<file path="config.mk">
export PLATFORM = asap7
export DESIGN_NAME = axi3_read_arbiter
export DESIGN_NICKNAME = d
export VERILOG_FILES = /design/src/rtl/axi3_read_arbiter.sv
export SDC_FILE = /design/constraint.sdc
export NUM_CORES = 1
export LEC_CHECK = 0
export ABC_AREA = 1
export BUFFER_PORTS_ARGS = -buffer_cell BUFx3_ASAP7_75t_R
export CAP_MARGIN = 10
export CORE_ASPECT_RATIO = 0.75
export CORE_MARGIN = 1
export CORE_UTILIZATION = 49
export CORNER = BC
export DETAILED_ROUTE_END_ITERATION = 8
export PLACE_DENSITY_LB_ADDON = 0.25
export REMOVE_ABC_BUFFERS = 1
export SLEW_MARGIN = 20
export SYNTH_ARGS = -nofsm -noshare
export SYNTH_HDL_FRONTEND = slang
export SYNTH_SLANG_ARGS = --single-unit
</file>
<file path="constraint.sdc">
# times in ps, capacitances in fF
create_clock -name CLK -period 260 [get_ports CLK]
set_input_delay 52 -clock CLK [delete_from_list [all_inputs] [get_ports CLK]]
set_output_delay 52 -clock CLK [all_outputs]
set_load 10 [all_outputs]
</file>
<file path="src/rtl/axi3_read_arbiter.sv">
// Two-requester AXI3 read arbiter sharing one master read port.
// One burst in flight; beat-count mismatches and a watchdog raise a sticky error.
module axi3_read_arbiter #(
    parameter bit FIXED_PRIORITY = 1'b0,
    parameter int MAX_WAIT       = 1023
) (
    input  logic        CLK,
    input  logic        RESET_N,
    output logic        s0_axi_arready,
    input  logic [3:0]  s0_axi_arlen,
    input  logic [31:0] s0_axi_araddr,
    input  logic        s0_axi_arvalid,
    output logic        s0_axi_rlast,
    output logic        s0_axi_rvalid,
    output logic [31:0] s0_axi_rdata,
    input  logic        s0_axi_rready,
    output logic        s1_axi_arready,
    input  logic [3:0]  s1_axi_arlen,
    input  logic [31:0] s1_axi_araddr,
    input  logic        s1_axi_arvalid,
    output logic        s1_axi_rlast,
    output logic        s1_axi_rvalid,
    output logic [31:0] s1_axi_rdata,
    input  logic        s1_axi_rready,
    input  logic        m00_axi_arready,
    output logic [3:0]  m00_axi_arlen,
    output logic [31:0] m00_axi_araddr,
    output logic        m00_axi_arvalid,
    input  logic        m00_axi_rlast,
    input  logic        m00_axi_rvalid,
    input  logic [31:0] m00_axi_rdata,
    output logic        m00_axi_rready,
    output logic [1:0]  GRANT,
    output logic        BURST_ERR,
    output logic [15:0] BURST_COUNT0,
    output logic [15:0] BURST_COUNT1
);
    typedef enum logic [1:0] {IDLE, ADDR, DATA} state_t;

    localparam logic [9:0] WAIT_LAST = 10'(MAX_WAIT - 1);

    state_t      state_q, state_d;
    logic [1:0]  grant_q, grant_d;
    logic        last_q, last_d;
    logic [4:0]  expected_q, expected_d;
    logic [4:0]  beats_q, beats_d;
    logic [9:0]  wait_q, wait_d;
    logic        err_q, err_d;
    logic [15:0] count0_q, count0_d;
    logic [15:0] count1_q, count1_d;
    logic        sel1, pick1, in_addr, in_data, beat;
    logic [4:0]  beats_next;

    assign sel1       = grant_q[1];
    assign in_addr    = (state_q == ADDR);
    assign in_data    = (state_q == DATA);
    assign beat       = in_data & m00_axi_rvalid & m00_axi_rready;
    assign beats_next = beats_q + 5'd1;

    // last_q set means port 1 owned the previous completed burst
    assign pick1 = s1_axi_arvalid &
                   (~s0_axi_arvalid | (~FIXED_PRIORITY & ~last_q));

    assign m00_axi_arvalid = in_addr;
    assign m00_axi_araddr  = sel1 ? s1_axi_araddr : s0_axi_araddr;
    assign m00_axi_arlen   = sel1 ? s1_axi_arlen : s0_axi_arlen;
    assign m00_axi_rready  = in_data & (sel1 ? s1_axi_rready : s0_axi_rready);

    assign s0_axi_arready = in_addr & grant_q[0] & m00_axi_arready;
    assign s1_axi_arready = in_addr & grant_q[1] & m00_axi_arready;
    assign s0_axi_rvalid  = in_data & grant_q[0] & m00_axi_rvalid;
    assign s1_axi_rvalid  = in_data & grant_q[1] & m00_axi_rvalid;
    assign s0_axi_rlast   = in_data & grant_q[0] & m00_axi_rlast;
    assign s1_axi_rlast   = in_data & grant_q[1] & m00_axi_rlast;
    assign s0_axi_rdata   = (in_data & grant_q[0]) ? m00_axi_rdata : '0;
    assign s1_axi_rdata   = (in_data & grant_q[1]) ? m00_axi_rdata : '0;

    assign GRANT        = grant_q;
    assign BURST_ERR    = err_q;
    assign BURST_COUNT0 = count0_q;
    assign BURST_COUNT1 = count1_q;

    always_comb begin
        state_d    = state_q;
        grant_d    = grant_q;
        last_d     = last_q;
        expected_d = expected_q;
        beats_d    = beats_q;
        wait_d     = wait_q;
        err_d      = err_q;
        count0_d   = count0_q;
        count1_d   = count1_q;
        case (state_q)
            IDLE: begin
                wait_d = '0;
                if (s0_axi_arvalid | s1_axi_arvalid) begin
                    grant_d = pick1 ? 2'b10 : 2'b01;
                    state_d = ADDR;
                end
            end
            ADDR: begin
                wait_d = wait_q + 10'd1;
                if (m00_axi_arready) begin
                    expected_d = {1'b0, m00_axi_arlen} + 5'd1;
                    beats_d    = '0;
                    state_d    = DATA;
                end
                if (wait_q == WAIT_LAST) begin
                    err_d   = 1'b1;
                    grant_d = '0;
                    state_d = IDLE;
                end
            end
            DATA: begin
                wait_d = wait_q + 10'd1;
                if (beat) begin
                    beats_d = beats_next;
                    if (m00_axi_rlast) begin
                        if (beats_next != expected_q)
                            err_d = 1'b1;
                        last_d  = sel1;
                        grant_d = '0;
                        state_d = IDLE;
                        if (sel1) count1_d = count1_q + 16'd1;
                        else      count0_d = count0_q + 16'd1;
                    end else if (beats_next == expected_q) begin
                        err_d = 1'b1;
                    end
                end
                // a burst completing on the same edge wins over the watchdog
                if (wait_q == WAIT_LAST && !(beat && m00_axi_rlast)) begin
                    err_d   = 1'b1;
                    grant_d = '0;
                    state_d = IDLE;
                end
            end
            default: begin
                grant_d = '0;
                state_d = IDLE;
            end
        endcase
    end

    always_ff @(posedge CLK or negedge RESET_N) begin
        if (!RESET_N) begin
            state_q    <= IDLE;
            grant_q    <= '0;
            last_q     <= 1'b1;
            expected_q <= '0;
            beats_q    <= '0;
            wait_q     <= '0;
            err_q      <= 1'b0;
            count0_q   <= '0;
            count1_q   <= '0;
        end else begin
            state_q    <= state_d;
            grant_q    <= grant_d;
            last_q     <= last_d;
            expected_q <= expected_d;
            beats_q    <= beats_d;
            wait_q     <= wait_d;
            err_q      <= err_d;
            count0_q   <= count0_d;
            count1_q   <= count1_d;
        end
    end
endmodule
</file>
After elaboration in Yosys (flattened, before gate mapping)
Cells that the tools add are included.

operators by class
  multiplexer cells = 27
  reduce and logical (&&, ||, !) cells = 15
  add/sub/neg operators = 5
  equal/unequal tests = 14
  bitwise gates (word level) = 19

operators with widths
  cell                     count
  $mux W32                 3
  $add A16 B1 Y16 const B  2
  $pmux W10 S2             1
  $mux W2                  9
  $reduce_and A4 Y1        4
  $and A1 B1 Y1            14
  $pmux W2 S3              2
  $add A10 B1 Y10 const B  1
  $eq A10 B10 Y1 const B   1
  $mux W5                  2
  $pmux W5 S2              1
  $ne A4 B2 Y1 const B     2
  $mux W1                  7
  $ne A3 B2 Y1 const B     2
  $reduce_and A3 Y1        2
  $add A4 B1 Y5 const B    1
  $add A5 B1 Y5 const B    1
  $eq A5 B5 Y1             1
  $ne A5 B5 Y1             1
  $reduce_and A5 Y1        1
  $mux W4                  1
  $ne A2 B1 Y1 const B     2
  $ne A2 B2 Y1 const B     2
  $reduce_bool A2 Y1       2
  other kinds (11)         15

storage, ports and cells
  bits of input ports = 113
  output and inout bits = 143
  flip-flop bits (word level) = 58

Longest topological paths before layout
Gate-level depths: netlist of run 1.

  word-level depth = 8
  depth in mapped cells = 11

Worst setup path after synthesis of run 1
No wires, ideal clock.

  path type = register to register
  start point = register state_q[1]
  end point = register count1_q[4], in the netlist BURST_COUNT1[4]
  path buffers = 0
  arrival = 228.0 ps
  path slack = 17.3 ps
  setup time = 14.7 ps
  period minus slack after synthesis = 242.7 ps
  stages on the path, launching flop included = 9
  path through = DFFASRHQNx1 -> NOR2x2 -> INVx4 -> AOI21x1 -> NAND2x2 -> NOR2x2 -> AND3x1 -> NAND2x1 -> XOR2x2

on the way
  word-level cells in the longest chain between the ends = 4

RTL lines
  element                             RTL line  source
  start, declared                     42        state_t state_q, state_d;
  start signal, assigned              156       state_q <= state_d;
  $eq A2 B2 Y1                        56        assign in_data = (state_q == DATA);
  $and A1 B1 Y1                       67        assign m00_axi_rready = in_data & (sel1 ? s1_axi_rready : s0_axi_rready);
  net m00_axi_rready                  32        output logic m00_axi_rready,
  $and A1 B1 Y1                       57        assign beat = in_data & m00_axi_rvalid & m00_axi_rready;
  $reduce_and A4 Y1 (no source line)  --
  end signal, assigned                164       count1_q <= count1_d;
  end, declared                       50        logic [15:0] count1_q, count1_d;

The timed path passes the listed nets, and every way through them passes these cells.
A chain may end at the register's enable or synchronous reset.

Worst setup path after layout of run 1
  start point = register grant_q[1], in the netlist GRANT[1]
  end point = output port m00_axi_arlen[3]

on the way
  word-level cells in the longest chain between the ends = 1

RTL lines
  element                 RTL line  source
  start, declared         43        logic [1:0] grant_q, grant_d;
  start signal, assigned  157       grant_q <= grant_d;
  $mux W4                 66        assign m00_axi_arlen = sel1 ? s1_axi_arlen : s0_axi_arlen;
  end, declared           26        output logic [3:0] m00_axi_arlen,

No other way between the ends.

==> qor.txt, run 1 <==
run status - finished, final reports clean
compound-cell area share of the yosys netlist - 0.174
placeable core area - 135 µm²
Layout Cells excl Fill - 971
Post-Route WL - 1920 µm
WP data arrival - 206 ps
fin. max-slew vios - 0
top cells by area, synth - DFFASRHQNx1 (32%), NOR2x1 (14%), AO21x1 (7.7%)
Synth Instances - 574
H-tree depth - 3
DP Area - 93.5 µm²
FFs w/ async S/R, synth - 1.00
vias in the first global route - 5820
post-route cell area - 98.2 µm²
Max Root-Sink Buffers - 2
GP Congestion - 0.620
crit-path cells - INVx2 -> BUFx10 -> AO21x1 -> BUFx3
Die X - 15.6 µm
slowest stage delay, CP - 54 ps
antenna-violating nets left - 0
P_leak - 62.4 nW
DPL Wire Length - 1540 µm
reg-to-reg endpoint - BURST_COUNT1[8]$_DFFE_PN0P_
min cycle time layout - 258 ps
Crit Reg-Reg Startpoint - state_q[0]$_DFFE_PN0P_
DP Cell Count - 942
clock input transition at the sequential cells of the worst setup and hold paths - 15 ps
Crit. End Element - output pin
M2 Wirelength - 604 µm
Worst path top cell family by delay - buffers and inverters
R2R Setup Slk - 8 ps
Clock Skews - 2.86 ps
critical-path maximum fanout - 44
CTS Buf Count - 9
number of port buffers - 255
fraction of layout cells with a size suffix above 1 - 0.434
xor and xnor area share after synthesis - 0.0716
main combinational cell family by area after synthesis - simple AND/OR/NAND/NOR gates
WL per Instance - 1.97 µm
die outline area - 190 µm²
Crit path buffers/inverters - 3
synthesized area - 68.0 µm²
Post-route DRC - 0
std cell rows - 37
adder-cell share of the synthesized area - 0
Simple-Gate Fraction of Synth Area - 0.330
antenna cells - 0
reg2reg path depth - 10
Initial Util - 0.503
pin count of the biggest net entering global routing - 47
area grow syn2layout - 44.3%
Fillers - 716
clock sink count - 58
power per cell area - 27700 mW/mm²
post-synth top area cell - DFFASRHQNx1
grt total ovfl - 0
maxcap violations - 0
M4 wire len - 255 µm
DR vias - 6205
Final setup viols - 0
drt initial violations - 100
Fin. Hold Viols - 0
register area share after synthesis - 0.323
synthesized area per cell - 0.119 µm²
first-pass GRT wire length - 2850 µm
RSZ-0062 raised after global routing - yes
FF+latch count, synth - 58
Final nets - 1005
critical path class - register to output pin
fin crit share - 0.992
startpoint types - register
Yosys top cell area share - 0.323
drt via density - 6.39
Rel. slew slack - 0.643
Ys Warns - 1
top-count cell post-synth - NOR2x1
Peak VDD IR - 0.00775 V
hold crit path type - input pin to async pin
Fmax - 3880 MHz
Ports - 256
Die Span Y - 12.2 µm
Worst path slowest cell - DFFASRHQNx1
clock insertion delay at the later pin of the skew report - 46 ps
Fin Setup TNS - 0 ps
Worst Tran Pin Value - 114 ps
1st-pass router iterations - 3
Commonest cells post-synth - NOR2x1 (107), INVx1 (98), AO21x1 (60)
Root Buffer - BUFx4
Synth Flop Type - DFFASRHQNx1
CTS tree - done
M3 wire len - 883 µm
GR Util All Layers - 0.116
critical path required time - 208 ps
Distinct cells, synth - 34
[placed cells by master (no fill, tap or decap), types with 8 or more instances in the layout]
master / synthesis / routed
AOI21x1: 14 / 14
TIEHIx1: 1 / 58
AND3x1: 28 / 28
NOR2x1: 107 / 107
AND2x2: 43 / 43
NAND2x1: 39 / 37
OAI21x1: 23 / 23
AO21x1: 60 / 58
BUFx3: 1 / 255
AO21x2: 6 / 8
INVx1: 98 / 97
DFFASRHQNx1: 58 / 58
BUFx4: 0 / 10
XOR2x2: 25 / 25
NAND3x1: 9 / 9
BUFx6f: 1 / 12
[registers in the layout, indices dropped and copies added, names as in the netlist]
register	flops
state_q	2
BURST_COUNT0	16
expected_q	5
wait_q	10
BURST_ERR	1
BURST_COUNT1	16
beats_q	5
GRANT	2
last_q	1
[cell type report]
class / instances / area (µm²) / share of cell area
multi-input combinational: 388 / 39.3 / 0.400
timing repair buffer: 274 / 25.4 / 0.259
sequential: 58 / 22.0 / 0.224
inverter: 103 / 4.65 / 0.0474
tie: 58 / 2.54 / 0.0258
tap: 74 / 2.16 / 0.0220
clock buffer: 14 / 1.97 / 0.0200
clock inverter: 2 / 0.160 / 0.00163
[where the power goes]
part	internal, mW	switching, mW
combinational	0.690	1.16
clock	0.198	0.130
sequential	0.429	0.110
total	1.32	1.40
[stage by stage]
stage | setup slack (ps) | hold slack, ps | total power, mW | utilization
global route | -3.92 | 18.9 | 2.79 | 0.725
finish | 2.01 | 16.7 | 2.72 | 0.725
CTS | -3.03 | 19.8 | 2.67 | 0.710
global placement | 24.0 | 37.1 | 2.31 | 0.691
floorplan | -312 | 26.2 | 1.91 | -
detailed placement | 18.5 | 37.5 | 2.33 | 0.691
[logic make-up after synthesis]
group | Yosys count
buffers and inverters | 127
flip-flops | 58
AND/OR/NAND/NOR | 241
other | 1
XOR/XNOR | 30
AO/OA/AOI/OAI | 117
[metal layers]
metal	track usage	vias to the layer above	share of wire
M1	-	2343	-
M2	0.232	3187	0.32
M3	0.229	488	0.46
M4	0.0578	183	0.13
M5	0.0517	2	0.090
M6	0	2	0
M7	0	-	0
[worst max path at each step]
stage,from,end,cells after the start
after global placement,GRANT[1]$_DFFE_PN0P_,BURST_COUNT1[8]$_DFFE_PN0P_,8
after CTS,GRANT[1]$_DFFE_PN0P_,m00_axi_arlen[0],4
after detailed placement,GRANT[1]$_DFFE_PN0P_,BURST_COUNT1[8]$_DFFE_PN0P_,8
after global routing,state_q[0]$_DFFE_PN0P_,s0_axi_rdata[16],6
final,GRANT[1]$_DFFE_PN0P_,m00_axi_arlen[3],4
after floorplan,GRANT[1]$_DFFE_PN0P_,s1_axi_rdata[0],3
[timing repair]
item | 4_1_cts | 5_1_grt
resized for setup | 10 | 33
endpoints found under the setup margin | 70 | 87
pin swaps | 0 | 4
hold buffers | 0 | 0
gates cloned | 1 | 3
setup buffers | 2 | 7
Note: power is estimated with default switching activity, not from simulation.
==> run 2: changes to the inputs <==
CORE_UTILIZATION = 25   (was 49)
==> run 2 against run 1 <==
  * Combinational power grew 3%
  * First-iteration DRC count grew 2.0%
  * Largest cell class unchanged
  * Sequential power shrank 0.9%
  * Flip-flop and latch count is the same
  * Count of clock-buffer cells in the layout shrank 1
  * Total power grew 0.69%
  * Global-route usage shrank 5.2 points
  * Maximum frequency shrank 0.37%
  * Core utilization shrank 35 points
  * Critical endpoint is now s1_axi_rdata[23]
==> qor.txt, run 2 (synthesis gave the netlist of run 1 again) <==
CTS tree - done
first-pass GRT wire length - 2840 µm
critical path required time - 208 ps
Design Power - 2.74 mW
fin crit share - 0.996
hold buffers post-CTS - 0
critical-path maximum fanout - 17
fraction of layout cells with a size suffix above 1 - 0.435
hold crit path type - input pin to async pin
clock sink count - 58
WL per Instance - 1.90 µm
maxcap violations - 0
Peak VDD IR - 0.00577 V
H-tree depth - 3
Fillers - 1397
Worst Tran Pin Value - 85.2 ps
Fin. Hold Viols - 0
RSZ-0062 raised after global routing - yes
DR vias - 5848
most common cell after layout, fill and taps aside - BUFx3
die outline area - 343 µm²
Worst path top cell family by delay - buffers and inverters
clock insertion delay at the later pin of the skew report - 46 ps
Post-route DRC - 0
vias in the first global route - 5507
Rel. slew slack - 0.734
Max Root-Sink Buffers - 2
Core Util, Final - 0.379
Post-Route WL - 1900 µm
run status - finished, final reports clean
1st-pass router iterations - 2
drt initial violations - 102
fin. max-slew vios - 0
power per cell area - 27100 mW/mm²
Die X - 21.1 µm
Root Buffer - BUFx4
number of port buffers - 255
critical path class - register to output pin
Clock Skews - 3.18 ps
Final nets - 1007
antenna cells - 0
Fmax - 3860 MHz
Final setup viols - 0
Worst path slowest cell - DFFASRHQNx1
area grow syn2layout - 48.5%
Crit path buffers/inverters - 4
most frequent cells in the layout - BUFx3 (242), NOR2x1 (107), INVx1 (98)
GR Util All Layers - 0.0642
GP Congestion - 0.542
WP data arrival - 207 ps
Ports - 256
Crit. End Element - output pin
slowest stage delay, CP - 44 ps
startpoint types - register
pin count of the biggest net entering global routing - 46
antenna-violating nets left - 0
DP Cell Count - 976
DPL Wire Length - 1500 µm
Initial Util - 0.255
P_leak - 65.3 nW
crit-path cells - INVx1 -> BUFx6f -> NAND2x2 -> BUFx10 -> NOR2x1 -> BUFx3
grt total ovfl - 0
min cycle time layout - 259 ps
Die Span Y - 16.3 µm
clock input transition at the sequential cells of the worst setup and hold paths - 17 ps
CTS Buf Count - 9
Layout Cells excl Fill - 1003
std cell rows - 52
placeable core area - 267 µm²
drt via density - 5.83
## run 2: cell types whose count changed in the layout (fill, tap and decap cells not counted), moves of 2 or more
cell	previous run	this run
BUFx3	255	242
BUFx6f	12	27
BUFx12f	2	0
BUFx8	2	4
AND2x2	43	19
BUFx4f	1	3
AND2x4	2	26
BUFx10	3	1
BUFx12	3	1
## run 2: path summary, 6_finish.rpt
| kind | startpoint | endpoint | slack [ps] | cells after the start |
|---|---|---|---|---|
| setup / recovery | GRANT[1]$_DFFE_PN0P_ | s1_axi_rdata[23] | 1 | 6 |
| hold / removal | RESET_N | BURST_COUNT1[3]$_DFFE_PN0P_ | 14 | 1 |
| min in group CLK | m00_axi_arready | state_q[1]$_DFFE_PN0P_ | 26 | 3 |
| setup reg to reg | state_q[0]$_DFFE_PN0P_ | BURST_COUNT0[4]$_DFFE_PN0P_ | 18 | 11 |
| max in group asynchronous | RESET_N | expected_q[3]$_DFFE_PN0P_ | 180 | 2 |
| hold reg to reg | BURST_ERR$_DFFE_PN0P_ | BURST_ERR$_DFFE_PN0P_ | 38 | 1 |
## run 2: what timing repair did
item / 4_1_cts / 5_1_grt
setup buffers: 4 / 4
endpoints found under the setup margin: 90 / 69
hold endpoints to repair: 0 / 0
gates resized for setup: 14 / 69
pin swaps: 2 / 22
gates cloned: 1 / 2
## run 2: worst register-to-register path: stages, from the launching register on
cell and delay [ps]:
DFFASRHQNx1 49, INVx3 12, NOR2x2 14, BUFx3 22
INVx4 7, AOI21x1 11, NAND2x2 18, NOR2x2 13
BUFx6f 20, AND2x4 28, INVx2 19, AO21x1 16
## run 2: metal layers
layer,share of wire,routed length (µm),track usage,up-vias
M4,0.13,251,0.0327,142
M1,-,-,-,2347
M2,0.40,761,0.154,2992
M7,0,0,0,-
M6,0,0,0,0
M3,0.39,739,0.107,367
M5,0.079,150,0.0237,0
## run 2: per-stage QoR
stage / setup slack, ps / instance area [µm²] / hold WS [ps] / TNS (ps)
floorplan: -312 / 68.3 / 26.2 / -26282
global placement: 19.1 / 94.8 / 37.3 / 0
detailed placement: 18.9 / 94.8 / 38.4 / 0
CTS: -0.558 / 97.5 / 14.9 / -0.558
global route: -4.87 / 101 / 14.2 / -79.3
finish: 1.05 / 101 / 14.1 / 0
## run 2: cell type report
class                           count  area [µm²]  area share
Multi-Input combinational cell    388        40.7       0.403
Sequential cell                    58        22.0       0.218
Tie cell                           58        2.54      0.0251
Clock buffer                       13        1.57      0.0156
Tap cell                          104        3.03      0.0300
Timing Repair Buffer              276        26.3       0.261
Clock inverter                      3       0.248     0.00245
Inverter                          103        4.64      0.0459
## run 2: power by group
group	switching, mW	internal [mW]	total, mW
Combinational	1.17	0.741	1.91
Sequential	0.105	0.428	0.534
Clock	0.135	0.154	0.290
==> run 3: changes to the inputs <==
MAX_ROUTING_LAYER = M5   (was default)
==> run 3 against run 2 <==
  * Die area unchanged
  * Register-to-register slack got worse by 6 ps
  * Sequential power about the same
  * Combinational power about the same
  * Worst hold slack got worse by 0.64 ps
  * Wire length decreased by 1.1%
  * Highest routed layer unchanged
==> qor.txt, run 3 (synthesis gave the netlist of run 1 again) <==
run status - finished, final reports clean
hold buffers post-CTS - 0
Ports - 256
vias in the first global route - 5545
Post-Route WL - 1880 µm
Crit Reg-Reg Startpoint - state_q[0]$_DFFE_PN0P_
sequential power share - 0.194
Combinational Power Share - 0.696
Initial Util - 0.255
pin count of the biggest net entering global routing - 46
clock sink count - 58
reg2reg path depth - 10
grt total ovfl - 0
M3 wire len - 728 µm
Fin Setup TNS - 0 ps
post-placement setup slack - 18.2 ps
M4 wire len - 220 µm
most frequent cells in the layout - BUFx3 (247), NOR2x1 (101), INVx1 (97)
area grow syn2layout - 48.7%
Root Buffer - BUFx4
H-tree depth - 3
startpoint types - register
critical-path maximum fanout - 22
Internal - 1.32 mW
CTS Buf Count - 9
most common cell after layout, fill and taps aside - BUFx3
first-pass GRT wire length - 2790 µm
Final nets - 1011
Core Util, Final - 0.379
WP data arrival - 205 ps
maxcap violations - 0
fin crit share - 0.988
die outline area - 343 µm²
power per cell area - 27100 mW/mm²
antenna-violating nets left - 0
DP Cell Count - 977
clock input transition at the sequential cells of the worst setup and hold paths - 18 ps
Fin. Hold Viols - 0
P_leak - 65.1 nW
M2 Wirelength - 774 µm
fin. max-slew vios - 0
hold slack - 13.5 ps
1st-pass router iterations - 4
switching power - 1.42 mW
drt initial violations - 124
WL per Instance - 1.87 µm
Crit. End Element - output pin
Final setup viols - 0
RSZ-0062 raised after global routing - yes
Rel. slew slack - 0.737
Design Power - 2.74 mW
Post-route DRC - 0
number of port buffers - 255
GP Congestion - 0.587
DR vias - 5762
R2R Setup Slk - 11 ps
drt via density - 5.72
Fmax - 3890 MHz
clock insertion delay at the later pin of the skew report - 46 ps
DPL Wire Length - 1490 µm
std cell rows - 52
Die X - 21.1 µm
Clk network pwr share - 0.110
Peak VDD IR - 0.00487 V
top metal layer carrying routed signals - M5
post-route cell area - 101 µm²
CTS tree - done
fraction of layout cells with a size suffix above 1 - 0.443
placeable core area - 267 µm²
reg-to-reg endpoint - BURST_COUNT0[4]$_DFFE_PN0P_
Die Span Y - 16.3 µm
Layout Cells excl Fill - 1007
antenna cells - 0
DP Area - 94.9 µm²
hold crit path type - input pin to async pin
critical path class - register to output pin
Clock Skews - 3.15 ps
min setup slack post-route - 3.16 ps
Worst Tran Pin Value - 84.1 ps
GR Util All Layers - 0.0829
min cycle time layout - 257 ps
switching share of power - 0.517
critical path required time - 208 ps
Max Root-Sink Buffers - 2
-- run 3: cell types whose count changed in the layout (fill, tap and decap cells not counted), moves of 3 or more --
cell,before,now
AND2x4,26,11
AND2x2,19,33
NOR2x1,107,101
NOR2x2,3,9
BUFx3,242,247
INVx4,1,4
-- run 3: final cells by class --
cell class	instances	area, µm²
tie	58	2.54
fill	1351	166
clock inverter	4	0.365
tap	104	3.03
timing repair buffer	280	26.8
sequential	58	22.0
multi-input combinational	388	40.3
clock buffer	12	1.56
inverter	103	4.65
-- run 3: timing repair --
| action | 4_1_cts | 5_1_grt |
|---|---|---|
| cloned | 1 | 2 |
| setup buffers | 5 | 6 |
| resized for setup | 13 | 64 |
| endpoints found under the setup margin | 90 | 68 |
| pin swaps | 2 | 7 |
-- run 3: worst max-delay path by stage --
stage                     cells past startpoint  slack [ps]                          end                   start
after floorplan                               3        -312              s1_axi_rdata[0]    GRANT[1]$_DFFE_PN0P_
after global placement                        9          19  BURST_COUNT1[8]$_DFFE_PN0P_  state_q[0]$_DFFE_PN0P_
after detailed placement                      9          18  BURST_COUNT1[8]$_DFFE_PN0P_  state_q[0]$_DFFE_PN0P_
after CTS                                     5         0.3            m00_axi_araddr[2]    GRANT[1]$_DFFE_PN0P_
after global routing                          6          -5             s1_axi_rdata[15]  state_q[0]$_DFFE_PN0P_
final                                         5           3           m00_axi_araddr[20]    GRANT[1]$_DFFE_PN0P_
-- run 3: routing by layer --
| metal | up-vias | global-route usage |
|---|---|---|
| M1 | 2354 | - |
| M2 | 2920 | 0.152 |
| M5 | 0 | 0.0254 |
| M7 | - | - |
| M6 | 0 | - |
| M4 | 138 | 0.0304 |
| M3 | 350 | 0.107 |
-- run 3: power groups by stage --
stage | clock network [mW] | registers [mW] | logic [mW]
after floorplan | 0 | 0.560 | 1.35
after global placement | 0 | 0.543 | 1.81
after detailed placement | 0 | 0.543 | 1.81
after CTS | 0.309 | 0.532 | 1.84
after global routing | 0.321 | 0.540 | 1.97
final | 0.303 | 0.531 | 1.91
-- run 3: critical path: stages (launching register included) --
cell and delay [ps]:
DFFASRHQNx1 47, BUFx3 23, BUFx8 26, AND2x2 19, AO21x1 17, BUFx3 21
